[config.mk]
export PLATFORM = ihp-sg13g2
export DESIGN_NAME = muldiv_seq
export DESIGN_NICKNAME = d
export VERILOG_FILES = /design/src/rtl/muldiv_pkg.sv /design/src/rtl/muldiv_seq.sv
export SDC_FILE = /design/constraint.sdc
export NUM_CORES = 1
export LEC_CHECK = 0
export BUFFER_PORTS_ARGS = -buffer_cell sg13g2_buf_2
export CORE_ASPECT_RATIO = 0.7
export CORE_MARGIN = 24
export CORE_UTILIZATION = 44
export CTS_BUF_LIST = sg13g2_buf_16
export DETAILED_ROUTE_END_ITERATION = 8
export PLACE_DENSITY = 0.67
export SLEW_MARGIN = 20
export SYNTH_ARGS = -nofsm -noshare
export SYNTH_HDL_FRONTEND = slang
export SYNTH_SLANG_ARGS = --single-unit
[constraint.sdc]
create_clock -name clk -period 3.2 [get_ports clk]
set_input_delay 0.32 -clock clk [delete_from_list [all_inputs] [get_ports clk]]
set_output_delay 0.32 -clock clk [all_outputs]
set_load 0.01 [all_outputs]
[src/rtl/muldiv_pkg.sv]
// Shared definitions for the iterative multiply/divide engine. The control unit
// imports this package for its wait states and the mfhi/mflo mux selects.
package muldiv_pkg;

    // Operation select, sampled together with start.
    localparam logic OP_MULT = 1'b0;
    localparam logic OP_DIV  = 1'b1;

    // Native datapath width. Engine instances use WIDTH <= DATA_W.
    localparam int DATA_W = 32;
    localparam int ITER_W = $clog2(DATA_W);
    localparam int MAX_W  = 2 * DATA_W;

    typedef enum logic [1:0] {
        ST_IDLE   = 2'd0,
        ST_CALC   = 2'd1,
        ST_FINISH = 2'd2,
        ST_DZERO  = 2'd3
    } state_t;

    // Two's-complement negate when en is set. Callers zero-extend narrower values
    // and keep only the low bits, which stay correct modulo 2^width.
    function automatic logic [MAX_W-1:0] cond_neg(input logic [MAX_W-1:0] v, input logic en);
        return en ? -v : v;
    endfunction

endpackage

[src/rtl/muldiv_seq.sv]
// Iterative signed multiply/divide engine owning HI/LO. One radix-2 step per
// clock on operand magnitudes, followed by a single sign-correction cycle.
module muldiv_seq
    import muldiv_pkg::*;
#(
    parameter int WIDTH = DATA_W
) (
    input  logic             clk,
    input  logic             reset_n,
    input  logic             start,
    input  logic             op,
    input  logic [WIDTH-1:0] a,
    input  logic [WIDTH-1:0] b,
    output logic             busy,
    output logic             done,
    output logic             div_zero,
    output logic [WIDTH-1:0] hi,
    output logic [WIDTH-1:0] lo
);

    state_t              state;
    logic [ITER_W-1:0]   counter;
    logic [2*WIDTH-1:0]  acc;      // mult: {partial product}; div: {remainder, dividend/quotient}
    logic [WIDTH-1:0]    mag_op;   // mult: |a| (addend); div: |b| (divisor)
    logic                op_r;
    logic                sign_q;   // result / quotient must be negated
    logic                sign_r;   // remainder must be negated

    logic [MAX_W-1:0]    abs_a_w;
    logic [MAX_W-1:0]    abs_b_w;
    logic [MAX_W-1:0]    prod_fix_w;
    logic [MAX_W-1:0]    quo_fix_w;
    logic [MAX_W-1:0]    rem_fix_w;
    logic [WIDTH:0]      mul_sum;
    logic [WIDTH:0]      div_trial;
    logic [WIDTH+1:0]    div_diff;
    logic                div_borrow;
    logic [WIDTH-1:0]    div_rem;
    logic [2*WIDTH-1:0]  acc_next;
    logic                last_step;

    // Upper bits of the widened helper results are don't-care.
    logic unused_bits;
    assign unused_bits = ^{abs_a_w[MAX_W-1:WIDTH], abs_b_w[MAX_W-1:WIDTH],
                           quo_fix_w[MAX_W-1:WIDTH], rem_fix_w[MAX_W-1:WIDTH], div_diff[WIDTH]};

    assign last_step = (counter == ITER_W'(WIDTH - 1));

    // Operand magnitudes, one iteration step, and final sign correction.
    always_comb begin
        // NOTE: every always_comb output gets a default first so no path can infer a latch.
        acc_next   = acc;
        abs_a_w    = cond_neg(MAX_W'(a), a[WIDTH-1]);
        abs_b_w    = cond_neg(MAX_W'(b), b[WIDTH-1]);
        prod_fix_w = cond_neg(MAX_W'(acc), sign_q);
        quo_fix_w  = cond_neg(MAX_W'(acc[WIDTH-1:0]), sign_q);
        rem_fix_w  = cond_neg(MAX_W'(acc[2*WIDTH-1:WIDTH]), sign_r);

        // Shift-add: add the multiplicand into the upper half when the LSB is set, then shift right.
        mul_sum    = acc[0] ? ({1'b0, acc[2*WIDTH-1:WIDTH]} + {1'b0, mag_op})
                            : {1'b0, acc[2*WIDTH-1:WIDTH]};

        // Restoring divide: shift in the next dividend bit, keep the difference if no borrow.
        div_trial  = acc[2*WIDTH-1:WIDTH-1];
        div_diff   = {1'b0, div_trial} - {2'b00, mag_op};
        div_borrow = div_diff[WIDTH+1];
        div_rem    = div_borrow ? div_trial[WIDTH-1:0] : div_diff[WIDTH-1:0];

        if (op_r == OP_MULT) begin
            acc_next = {mul_sum, acc[WIDTH-1:1]};
        end else begin
            acc_next = {div_rem, acc[WIDTH-2:0], ~div_borrow};
        end
    end

    // Control FSM and datapath registers; all outputs registered.
    always_ff @(posedge clk or negedge reset_n) begin
        if (!reset_n) begin
            // NOTE: datapath registers are reset too, so an aborted operation leaves nothing behind.
            state    <= ST_IDLE;
            busy     <= 1'b0;
            done     <= 1'b0;
            div_zero <= 1'b0;
            hi       <= '0;
            lo       <= '0;
            counter  <= '0;
            acc      <= '0;
            mag_op   <= '0;
            op_r     <= OP_MULT;
            sign_q   <= 1'b0;
            sign_r   <= 1'b0;
        end else begin
            // NOTE: sequential state uses non-blocking assignments so every register sees pre-edge values.
            done     <= 1'b0;
            div_zero <= 1'b0;
            case (state)
                ST_IDLE: begin
                    if (start) begin
                        busy <= 1'b1;
                        if (op == OP_DIV && b == '0) begin
                            state <= ST_DZERO;
                        end else begin
                            state   <= ST_CALC;
                            counter <= '0;
                            op_r    <= op;
                            sign_q  <= a[WIDTH-1] ^ b[WIDTH-1];
                            sign_r  <= a[WIDTH-1];
                            if (op == OP_MULT) begin
                                mag_op <= abs_a_w[WIDTH-1:0];
                                acc    <= {{WIDTH{1'b0}}, abs_b_w[WIDTH-1:0]};
                            end else begin
                                mag_op <= abs_b_w[WIDTH-1:0];
                                acc    <= {{WIDTH{1'b0}}, abs_a_w[WIDTH-1:0]};
                            end
                        end
                    end
                end
                ST_CALC: begin
                    acc     <= acc_next;
                    counter <= counter + 1'b1;
                    if (last_step) begin
                        state <= ST_FINISH;
                    end
                end
                ST_FINISH: begin
                    if (op_r == OP_MULT) begin
                        hi <= prod_fix_w[2*WIDTH-1:WIDTH];
                        lo <= prod_fix_w[WIDTH-1:0];
                    end else begin
                        hi <= rem_fix_w[WIDTH-1:0];
                        lo <= quo_fix_w[WIDTH-1:0];
                    end
                    done  <= 1'b1;
                    busy  <= 1'b0;
                    state <= ST_IDLE;
                end
                ST_DZERO: begin
                    done     <= 1'b1;
                    div_zero <= 1'b1;
                    busy     <= 1'b0;
                    state    <= ST_IDLE;
                end
                default: begin
                    busy  <= 1'b0;
                    state <= ST_IDLE;
                end
            endcase
        end
    end

endmodule

==> summary.txt, run 1 <==
Status
  • Status: finished with violations
  • Failing checks: fanout limit

CTS
  • CTS max path bufs: 3
  • Worst-Skew Late Latency: 300 ps
  • CTS tree: done
  • TritonCTS Buffers: 49
  • Clock Sinks: 173
  • # H-tree levels: 5
  • Clock tree root driver cell: buf_16
  • Clock slew at reported path FFs: 20 ps

Pwr
  • Clock power share: 21.5%
  • Internal power: 9.19 mW
  • VDD IR max: 0.0299 V
  • P_sw: 5.36 mW
  • Portion of total power attributed to combinational logic: 48.0%
  • Sequential share of power: 30.6%
  • Sw frac: 36.8%
  • Leak: 1860 nW
  • Overall Power: 14.5 mW
  • P per Cell Area: 488 nW/µm²

Floorplan
  • Die W: 337 µm
  • Starting Density: 45.3%
  • Core ar.: 56800 µm²
  • DIE HEIGHT: 250 µm
  • # IOs: 135
  • TAP cells: 0
  • # rows: 52
  • Die Footprint: 84400 µm²

Synth
  • Cell taking the most area after synthesis: dfrbpq_1
  • Seq/Total Area, Yosys: 32.9%
  • Ys Warns: 1
  • Flops & latches, synth: 173
  • Top cells by count, synth: 300 x nand2_1, 266 x o21ai_1, 182 x buf_1
  • Yosys top cell area share: 32.9%
  • Mean Syn Cell Area: 13.4 µm²
  • Most common cell in the netlist: nand2_1
  • Cells after synthesis: 1918
  • Syn Nets: 1986
  • Post-Syn Area: 25700 µm²
  • Main area contributors after synthesis: dfrbpq_1 33%, o21ai_1 9.4%, nand2_1 8.5%, xnor2_1 8.5%, xor2_1 5.6%
  • Dominant synthesized flop cell: dfrbpq_1
  • Yosys cell types: 35

Detailed routing
  • DR iter-0 viols: 852
  • First-pass DRT Iterations: 5
  • ANT nets after route: 0
  • WL Metal2: 29.8 mm
  • DRT Wirelength: 62.7 mm
  • Drc violations: 0
  • Avg WL per Cell: 28.6 µm
  • Wire length on Metal3: 30.7 mm
  • Metal4 WL: 2.13 mm
  • Via Count: 13863
  • Vias per cell: 6.33

Global routing
  • GRT Metal2 Usage: 21.4%
  • Gr usage total: 9.55%
  • Global-route wire length before repair: 95.3 mm
  • Initial antenna violation count: 0
  • Vias in the first global route: 13994
  • Total gr overflow: 0
  • Metal4 Usage GRT: 0.188%
  • Pin count of the biggest net entering global routing: 17
  • Global route hottest layer: Metal2
  • GR Util Metal3: 17.1%

Placed design
  • Routability cong.: 0.566
  • # port buffers: 134
  • Detailed placement HPWL: 50.6 mm
  • Placed Area: 27300 µm²
  • Placement Setup Slack: -156 ps

Worst setup path
  • Worst Path Max Fanout: 7
  • Worst endpoint data arrival time: 3220 ps
  • Critical-path cell list: nand2b_2 -> o21ai_1 -> nand3_1 -> and3_2 -> a21o_1 -> a221oi_1 -> buf_2 -> a21oi_2 -> o21ai_1 -> nand4_1 -> buf_2 -> a221oi_1 -> a221oi_1 -> buf_4 -> nor4_2 -> nor4_2 -> buf_2 -> and2_2 -> buf_2 -> buf_8 -> nand3_1 -> mux2_1 -> nand4_1
  • Crit. End Element: flop
  • CP required: 3360 ps
  • Worst Setup Start Kind: flop
  • Critical path type: reg2reg
  • Crit-path slowest cell: a221oi_1
  • CP max stage delay: 200 ps
  • Most Frequent Cell on Critical Path: buf_2

Timing
  • Peak Freq: 327 MHz
  • Hold Vio Cnt, Final: 0
  • Max-slew headroom: 77.0%
  • Final setup TNS: 0 ps
  • RSZ-0062 raised after global routing: true
  • Final worst path period share: 95.6%
  • Measured slew at the worst slew-check pin: 576 ps
  • Max-fanout violation count: 1
  • Final min period: 3060 ps
  • Clk_skew: 12.5 ps
  • Setup ws final: 141 ps
  • Final Setup Violations: 0
  • Final-report max-slew violation count: 0

Final layout
  • Ant diodes: 0
  • P&R area growth vs syn: 15.8%
  • Nets: 2246
  • Ratio of cells with drive above 1 in the final layout: 11.0%
  • Final Util: 52.5%
  • Post-route cell area: 29800 µm²

Job
  • Max Cap Violations: 0

Worst hold path
  • Hold Path Class: reg2reg
[through the flow]
step,hold WS [ps],instances
2_1_floorplan,191,1918
4_1_cts,228,2179
6_report,257,2189
5_1_grt,246,2189
3_3_place_gp,259,2117
3_5_place_dp,257,2117
[logic make-up (layout without fill, tap and decap cells)]
group / count (synthesis) / count (layout) / synth area share [%]
and+or+nand+nor: 686 / 686 / 22.4
AOI/OAI and AO/OA: 460 / 460 / 17.7
buffers and inverters: 292 / 563 / 8.87
xor gates and xnor gates: 250 / 250 / 14.1
DFF: 173 / 173 / 32.9
muxes: 57 / 57 / 4.02
[repair_timing]
action                                  CTS  global route
hold buffers                              0             0
gates resized for setup                   0            22
endpoints found under the setup margin    0            49
setup buffers                             0            10
[layout by cell type, fill, tap and decap left out, types with 31 or more instances in the layout]
master,instances
nand2_1,300
buf_1,277
o21ai_1,266
dfrbpq_1,172
buf_2,155
xnor2_1,150
nor2_1,106
xor2_1,100
a21oi_1,86
inv_1,70
mux2_1,57
buf_16,49
a22oi_1,46
a221oi_1,41
and2_1,39
nand3_1,33
nor3_1,33
or2_1,32
nor2b_1,31
[critical path, delay by kind of cell, from the launching register on]
| kind | cells | cell delay (ps) |
|---|---|---|
| muxes | 1 | 100 |
| AOI/OAI and AO/OA | 7 | 950 |
| DFF | 1 | 180 |
| and+or+nand+nor | 9 | 1010 |
| buffers and inverters | 6 | 670 |
[routing by layer]
| layer | share of wire (%) | up-vias |
|---|---|---|
| Metal1 | - | 7063 |
| Metal2 | 48 | 6391 |
| Metal3 | 49 | 401 |
| Metal4 | 3.4 | 8 |
| Metal5 | 0.057 | - |
[power by group through the flow]
stage                     combinational, mW  sequential [mW]  clock, mW
final                                  6.97             4.45       3.12
after global routing                   7.64             4.53       3.23
after CTS                              6.74             4.44       3.13
after detailed placement               6.71             4.46          0
after global placement                 6.56             4.45          0
after floorplan                        5.32             4.04          0
[area by class of cell]
cell class / count / area, µm²
Fill cell: 3298 / 27000
Multi-Input combinational cell: 1453 / 15100
Sequential cell: 173 / 8480
Timing Repair Buffer: 444 / 3650
Clock buffer: 49 / 2220
Inverter: 57 / 310
Clock inverter: 13 / 70.8
[worst paths after layout]
check | start | end | slack (ps) | cells after the start
worst max-delay path | acc[31] | acc[58] | 140 | 23
worst min-delay path | state[1] | done | 260 | 0
worst max register to register | acc[31] | acc[58] | 140 | 23
worst min register to register | state[1] | done | 260 | 0
max in group asynchronous | reset_n | sign_q | 2000 | 5
min in group asynchronous | reset_n | acc[6] | 330 | 1
[state kept, by name (all words and copies together), names as in the netlist]
signal	flops
acc	64
busy	1
counter	5
div_zero	1
done	1
hi	32
lo	32
mag_op	32
op_r	1
sign_q	1
sign_r	1
state	2
(Power assumes the default switching activity.)
==> run 2, diff against run 1 <==
- ABC_AREA: default -> 1
- PLACE_DENSITY: 0.67 -> 0.66
==> summary.txt, run 2 <==
Status
  • Status: finished with violations
  • Failing checks: fanout limit, setup timing

Detailed routing
  • First-pass DRT Iterations: 5
  • ANT nets after route: 0
  • Avg WL per Cell: 29.7 µm
  • Wire length on Metal3: 39.5 mm
  • DR iter-0 viols: 2173
  • Drc violations: 0
  • WL Metal2: 40.1 mm
  • Vias per cell: 6.36
  • Via Count: 20584
  • Metal4 WL: 15.8 mm
  • DRT Wirelength: 95.9 mm
  • Max Used Layer: Metal5

Global routing
  • Gr usage total: 13.1%
  • Pin count of the biggest net entering global routing: 17
  • Vias in the first global route: 19193
  • Total gr overflow: 0
  • Initial antenna violation count: 0
  • Global-route wire length before repair: 134 mm

Job
  • Max Cap Violations: 0

Synth
  • Cell taking the most area after synthesis: dfrbpq_1
  • Yosys top cell area share: 31.9%
  • Cells after synthesis: 2064
  • Most common cell in the netlist: nand2_1
  • Post-Syn Area: 26600 µm²
  • Flops & latches, synth: 173
  • Main area contributors after synthesis: dfrbpq_1 32%, nand2_1 9.2%, a21oi_1 8.1%, o21ai_1 7.5%, xnor2_1 6.4%
  • Dominant synthesized flop cell: dfrbpq_1
  • Yosys cell types: 38
  • Ys Warns: 1
  • Syn Nets: 2132
  • Top cells by count, synth: 337 x nand2_1, 237 x a21oi_1, 224 x nor2_1
  • Mean Syn Cell Area: 12.9 µm²
  • Seq/Total Area, Yosys: 31.9%

Worst setup path
  • Critical path type: reg2reg
  • Worst endpoint data arrival time: 4380 ps
  • Most Frequent Cell on Critical Path: buf_1
  • Worst Path Max Fanout: 2
  • Crit-path slowest cell: dfrbpq_1
  • Crit. End Element: flop
  • Worst Setup Start Kind: flop
  • Delay-heaviest family, CP: simple AND/OR/NAND/NOR gates
  • CP required: 3370 ps
  • CP max stage delay: 210 ps
  • Worst path buffer plus inverter count: 23

Pwr
  • Overall Power: 19.8 mW
  • VDD IR max: 0.0132 V
  • P per Cell Area: 517 nW/µm²
  • Sequential share of power: 25.6%
  • Portion of total power attributed to combinational logic: 58.3%
  • Clock power share: 16.1%
  • Leak: 1630 nW
  • P_sw: 8.15 mW
  • Internal power: 11.7 mW
  • Sw frac: 41.2%

Floorplan
  • Core ar.: 58800 µm²
  • # IOs: 135
  • DIE HEIGHT: 254 µm
  • Die Footprint: 86700 µm²
  • Die W: 342 µm
  • TAP cells: 0
  • Starting Density: 45.2%
  • # rows: 53

Timing
  • Final min period: 4220 ps
  • Hold Vio Cnt, Final: 0
  • Max-fanout violation count: 1
  • Final-report max-slew violation count: 0
  • Peak Freq: 237 MHz
  • Final setup TNS: -84150 ps
  • Final worst path period share: 132%
  • RSZ-0062 raised after global routing: true
  • Measured slew at the worst slew-check pin: 353 ps
  • Final Setup Violations: 140
  • Setup ws final: -1020 ps
  • Max-slew headroom: 85.9%
  • Clk_skew: 8.44 ps

CTS
  • Clock tree root driver cell: buf_16
  • TritonCTS Buffers: 49
  • Hold-fix buffers at CTS: 0
  • # H-tree levels: 5
  • Clock Sinks: 173
  • Clock slew at reported path FFs: 30 ps
  • CTS max path bufs: 3
  • Worst-Skew Late Latency: 300 ps
  • CTS tree: done

Final layout
  • Ratio of cells with drive above 1 in the final layout: 18.9%
  • P&R area growth vs syn: 44.1%
  • Most common cell after layout, fill and taps aside: buf_1
  • Number of flip-flops in the largest register: 64
  • Final cell count without fillers: 3235
  • Most frequent cells in the layout: 1015 x buf_1, 247 x nand2_1, 220 x o21ai_1
  • Reg with most FFs: acc
  • Ant diodes: 0
  • Nets: 3292
  • # fillers: 2769

Placed design
  • DP Cell Count: 2449
  • Detailed placement HPWL: 55.1 mm
  • Routability cong.: 0.551
  • # port buffers: 134

Worst hold path
  • Hold Path Class: in2reg
[run 2: layout make-up]
class	count	area, µm²	share of cell area (%)
Inverter	229	1490	3.88
Clock buffer	49	2220	5.81
Sequential cell	173	8490	22.2
Timing Repair Buffer	1269	11400	29.7
Multi-Input combinational cell	1502	14600	38.2
Clock inverter	13	70.8	0.185
[run 2: per-stage QoR]
stage | hold WS [ps] | utilization (%) | cell area [µm²] | worst slack, ps
finish | 233 | 65.2 | 38300 | -1020
global route | 197 | 65.2 | 38300 | -1240
CTS | 185 | 63.3 | 37200 | -433
detailed placement | 262 | 48.6 | 28600 | -612
global placement | 265 | 48.6 | 28600 | -530
floorplan | 212 | - | 26800 | -56.4
[run 2: power by group through the flow]
stage	combinational (mW)	sequential, mW	clock (mW)
4_1_cts	9.66	5.01	3.15
6_report	11.5	5.07	3.19
2_1_floorplan	5.95	4.75	0
3_3_place_gp	7.53	4.99	0
5_1_grt	12.4	5.14	3.28
3_5_place_dp	7.67	5.01	0
[run 2: per-layer routing]
metal / up-vias / track usage (%)
Metal1: 9134 / -
Metal5: - / 0.114
Metal3: 2022 / 20.4
Metal4: 99 / 2.86
Metal2: 9329 / 30.4
[run 2: final timing paths]
kind	startpoint	endpoint	slack [ps]	cells past startpoint
max reg2reg	acc[3]	lo[27]	-1020	46
max	acc[3]	lo[27]	-1020	46
min in group asynchronous	reset_n	acc[10]	260	1
min	start	state[1]	230	3
min reg2reg	state[1]	done	270	0
max in group asynchronous	reset_n	lo[1]	1950	5
[run 2: tightest hold or removal path, stage by stage]
cell      delay (ps)
buf_2             60
inv_1             40
a221oi_1          60
[run 2: repair_timing]
item / CTS / global route
gates resized for setup: 176 / 167
setup buffers: 738 / 220
setup endpoints to repair: 132 / 142
pin swaps: 76 / 97
[run 2: cells by family (layout without fill, tap and decap cells)]
kind of cell	Yosys count	count (layout)	share of synthesized area, %
flops	173	173	31.9
buf+inv	389	1560	15.8
simple gates	801	801	24.3
xor+xnor	155	155	8.47
compound gates	546	546	19.5
==> run 3, diff against run 2 <==
==> constraint.sdc (replaced) <==
create_clock -name clk -period 3.2 [get_ports clk]
set_input_delay 0.16 -clock clk [delete_from_list [all_inputs] [get_ports clk]]
set_output_delay 0.16 -clock clk [all_outputs]
set_load 0.01 [all_outputs]
==> summary.txt, run 3 (synthesis results as in run 2) <==
Timing
  • Max-fanout violation count: 1
  • Peak Freq: 238 MHz
  • RSZ-0062 raised after global routing: true
  • Hold Vio Cnt, Final: 0
  • Final Setup Violations: 139
  • Final setup TNS: -71420 ps
  • Max-slew headroom: 85.7%
  • Clk_skew: 5.05 ps
  • Setup ws final: -994 ps
  • Final-report max-slew violation count: 0
  • Final min period: 4190 ps
  • Final worst path period share: 131%
  • Measured slew at the worst slew-check pin: 359 ps

CTS
  • Clock Sinks: 173
  • Clock tree root driver cell: buf_16
  • Worst-Skew Late Latency: 290 ps
  • CTS tree: done
  • # H-tree levels: 5
  • Hold-fix buffers at CTS: 0
  • CTS max path bufs: 3
  • Clock slew at reported path FFs: 30 ps
  • TritonCTS Buffers: 49

Placed design
  • Routability cong.: 0.556
  • Placed Area: 28600 µm²
  • Detailed placement HPWL: 55.0 mm
  • # port buffers: 134

Floorplan
  • DIE HEIGHT: 254 µm
  • Die W: 342 µm
  • Die Footprint: 86700 µm²
  • Starting Density: 45.2%
  • TAP cells: 0
  • Core ar.: 58800 µm²
  • # rows: 53
  • # IOs: 135

Final layout
  • Number of flip-flops in the largest register: 64
  • Ratio of cells with drive above 1 in the final layout: 16.9%
  • Final Util: 64.1%
  • Post-route cell area: 37700 µm²
  • Ant diodes: 0
  • Most common cell after layout, fill and taps aside: buf_1
  • Most frequent cells in the layout: 1013 x buf_1, 277 x nand2_1, 220 x o21ai_1
  • Nets: 3270
  • Reg with most FFs: acc
  • # fillers: 2913
  • P&R area growth vs syn: 41.8%

Worst setup path
  • Worst Path Max Fanout: 2
  • FF-to-FF setup slack: -990 ps
  • CP required: 3370 ps
  • R2R Path Start: acc[1]
  • Crit-path slowest cell: dfrbpq_2
  • Reg2Reg Depth: 50
  • Worst Setup Start Kind: flop
  • Most Frequent Cell on Critical Path: buf_1
  • R2R Path End: lo[8]
  • Worst endpoint data arrival time: 4360 ps
  • CP max stage delay: 210 ps
  • Critical path type: reg2reg
  • Crit. End Element: flop

Detailed routing
  • DR iter-0 viols: 2033
  • Drc violations: 0
  • ANT nets after route: 0
  • Avg WL per Cell: 28.3 µm
  • Vias per cell: 6.16
  • DRT Wirelength: 91.1 mm
  • Via Count: 19780
  • First-pass DRT Iterations: 6

Global routing
  • Global-route wire length before repair: 123 mm
  • Total gr overflow: 0
  • Pin count of the biggest net entering global routing: 17
  • Initial antenna violation count: 0
  • Vias in the first global route: 17722
  • Gr usage total: 12.0%

Pwr
  • P per Cell Area: 530 nW/µm²
  • Overall Power: 20.0 mW
  • Leak: 1640 nW
  • VDD IR max: 0.0152 V

Status
  • Failing checks: fanout limit, setup timing
  • Status: finished with violations

Worst hold path
  • Hold Path Class: in2reg
  • Hold Path End: state[1]
  • Hold path depth: 3
  • Min-delay src: start

Job
  • Max Cap Violations: 0
## run 3: cell count changes in the layout (fill, tap and decap cells not counted), moves of 4 or more
cell / before / now
nand2_1: 247 / 277
nand2_2: 104 / 74
buf_2: 184 / 170
nor2_1: 181 / 193
nor2_2: 66 / 54
buf_16: 83 / 77
inv_2: 54 / 50
## run 3: repair_timing
item | CTS | global route
setup endpoints to repair | 131 | 137
pin swaps | 26 | 76
hold endpoints to repair | 0 | 0
cloned | 0 | 0
setup buffers | 516 | 279
resized for setup | 99 | 172
## run 3: worst max path at each step
stage                     startpoint         end  cells after the start
after global routing          acc[1]       lo[8]                     50
after detailed placement        b[0]  mag_op[10]                     50
after CTS                     acc[1]      hi[26]                     39
after floorplan               acc[0]      hi[30]                     40
final                         acc[1]       lo[8]                     50
after global placement          b[0]   mag_op[7]                     50
## run 3: per-layer routing
metal | wire length [µm] | part of all wire [%] | global-route usage, % | up-vias
Metal5 | 594 | 0.65 | 0 | -
Metal4 | 12200 | 13 | 1.49 | 84
Metal3 | 38900 | 43 | 19.9 | 1653
Metal2 | 39400 | 43 | 27.6 | 8948
Metal1 | - | - | - | 9095
## run 3: worst max-delay path: cells and delay by family, from the launching register on
family | cells | cell delay (ps)
AOI/OAI and AO/OA | 2 | 150
xor gates and xnor gates | 1 | 130
buffers and inverters | 43 | 3180
DFF | 1 | 210
and+or+nand+nor | 4 | 350
## run 3: cell type report
type	count	area, µm²	area share, %
clock buffers	49	2220	5.90
clock inverters	13	70.8	0.188
multi-input cells	1502	14500	38.4
inverters	229	1480	3.93
repair buffers	1247	11000	29.1
flip-flops and latches	173	8480	22.5
## run 3: power breakdown
part / switching (mW) / internal (mW)
Combinational: 6.48 / 5.28
Sequential: 0.687 / 4.36
Clock: 0.932 / 2.23
Total: 8.10 / 11.9
## run 3: per-stage QoR
step | instances | hold WS, ps | setup WS [ps]
2_1_floorplan | 2064 | 212 | -55.9
3_3_place_gp | 2449 | 256 | -507
3_5_place_dp | 2449 | 263 | -581
4_1_cts | 3022 | 31.7 | -428
5_1_grt | 3213 | 47.9 | -1200
6_report | 3213 | 68.5 | -994
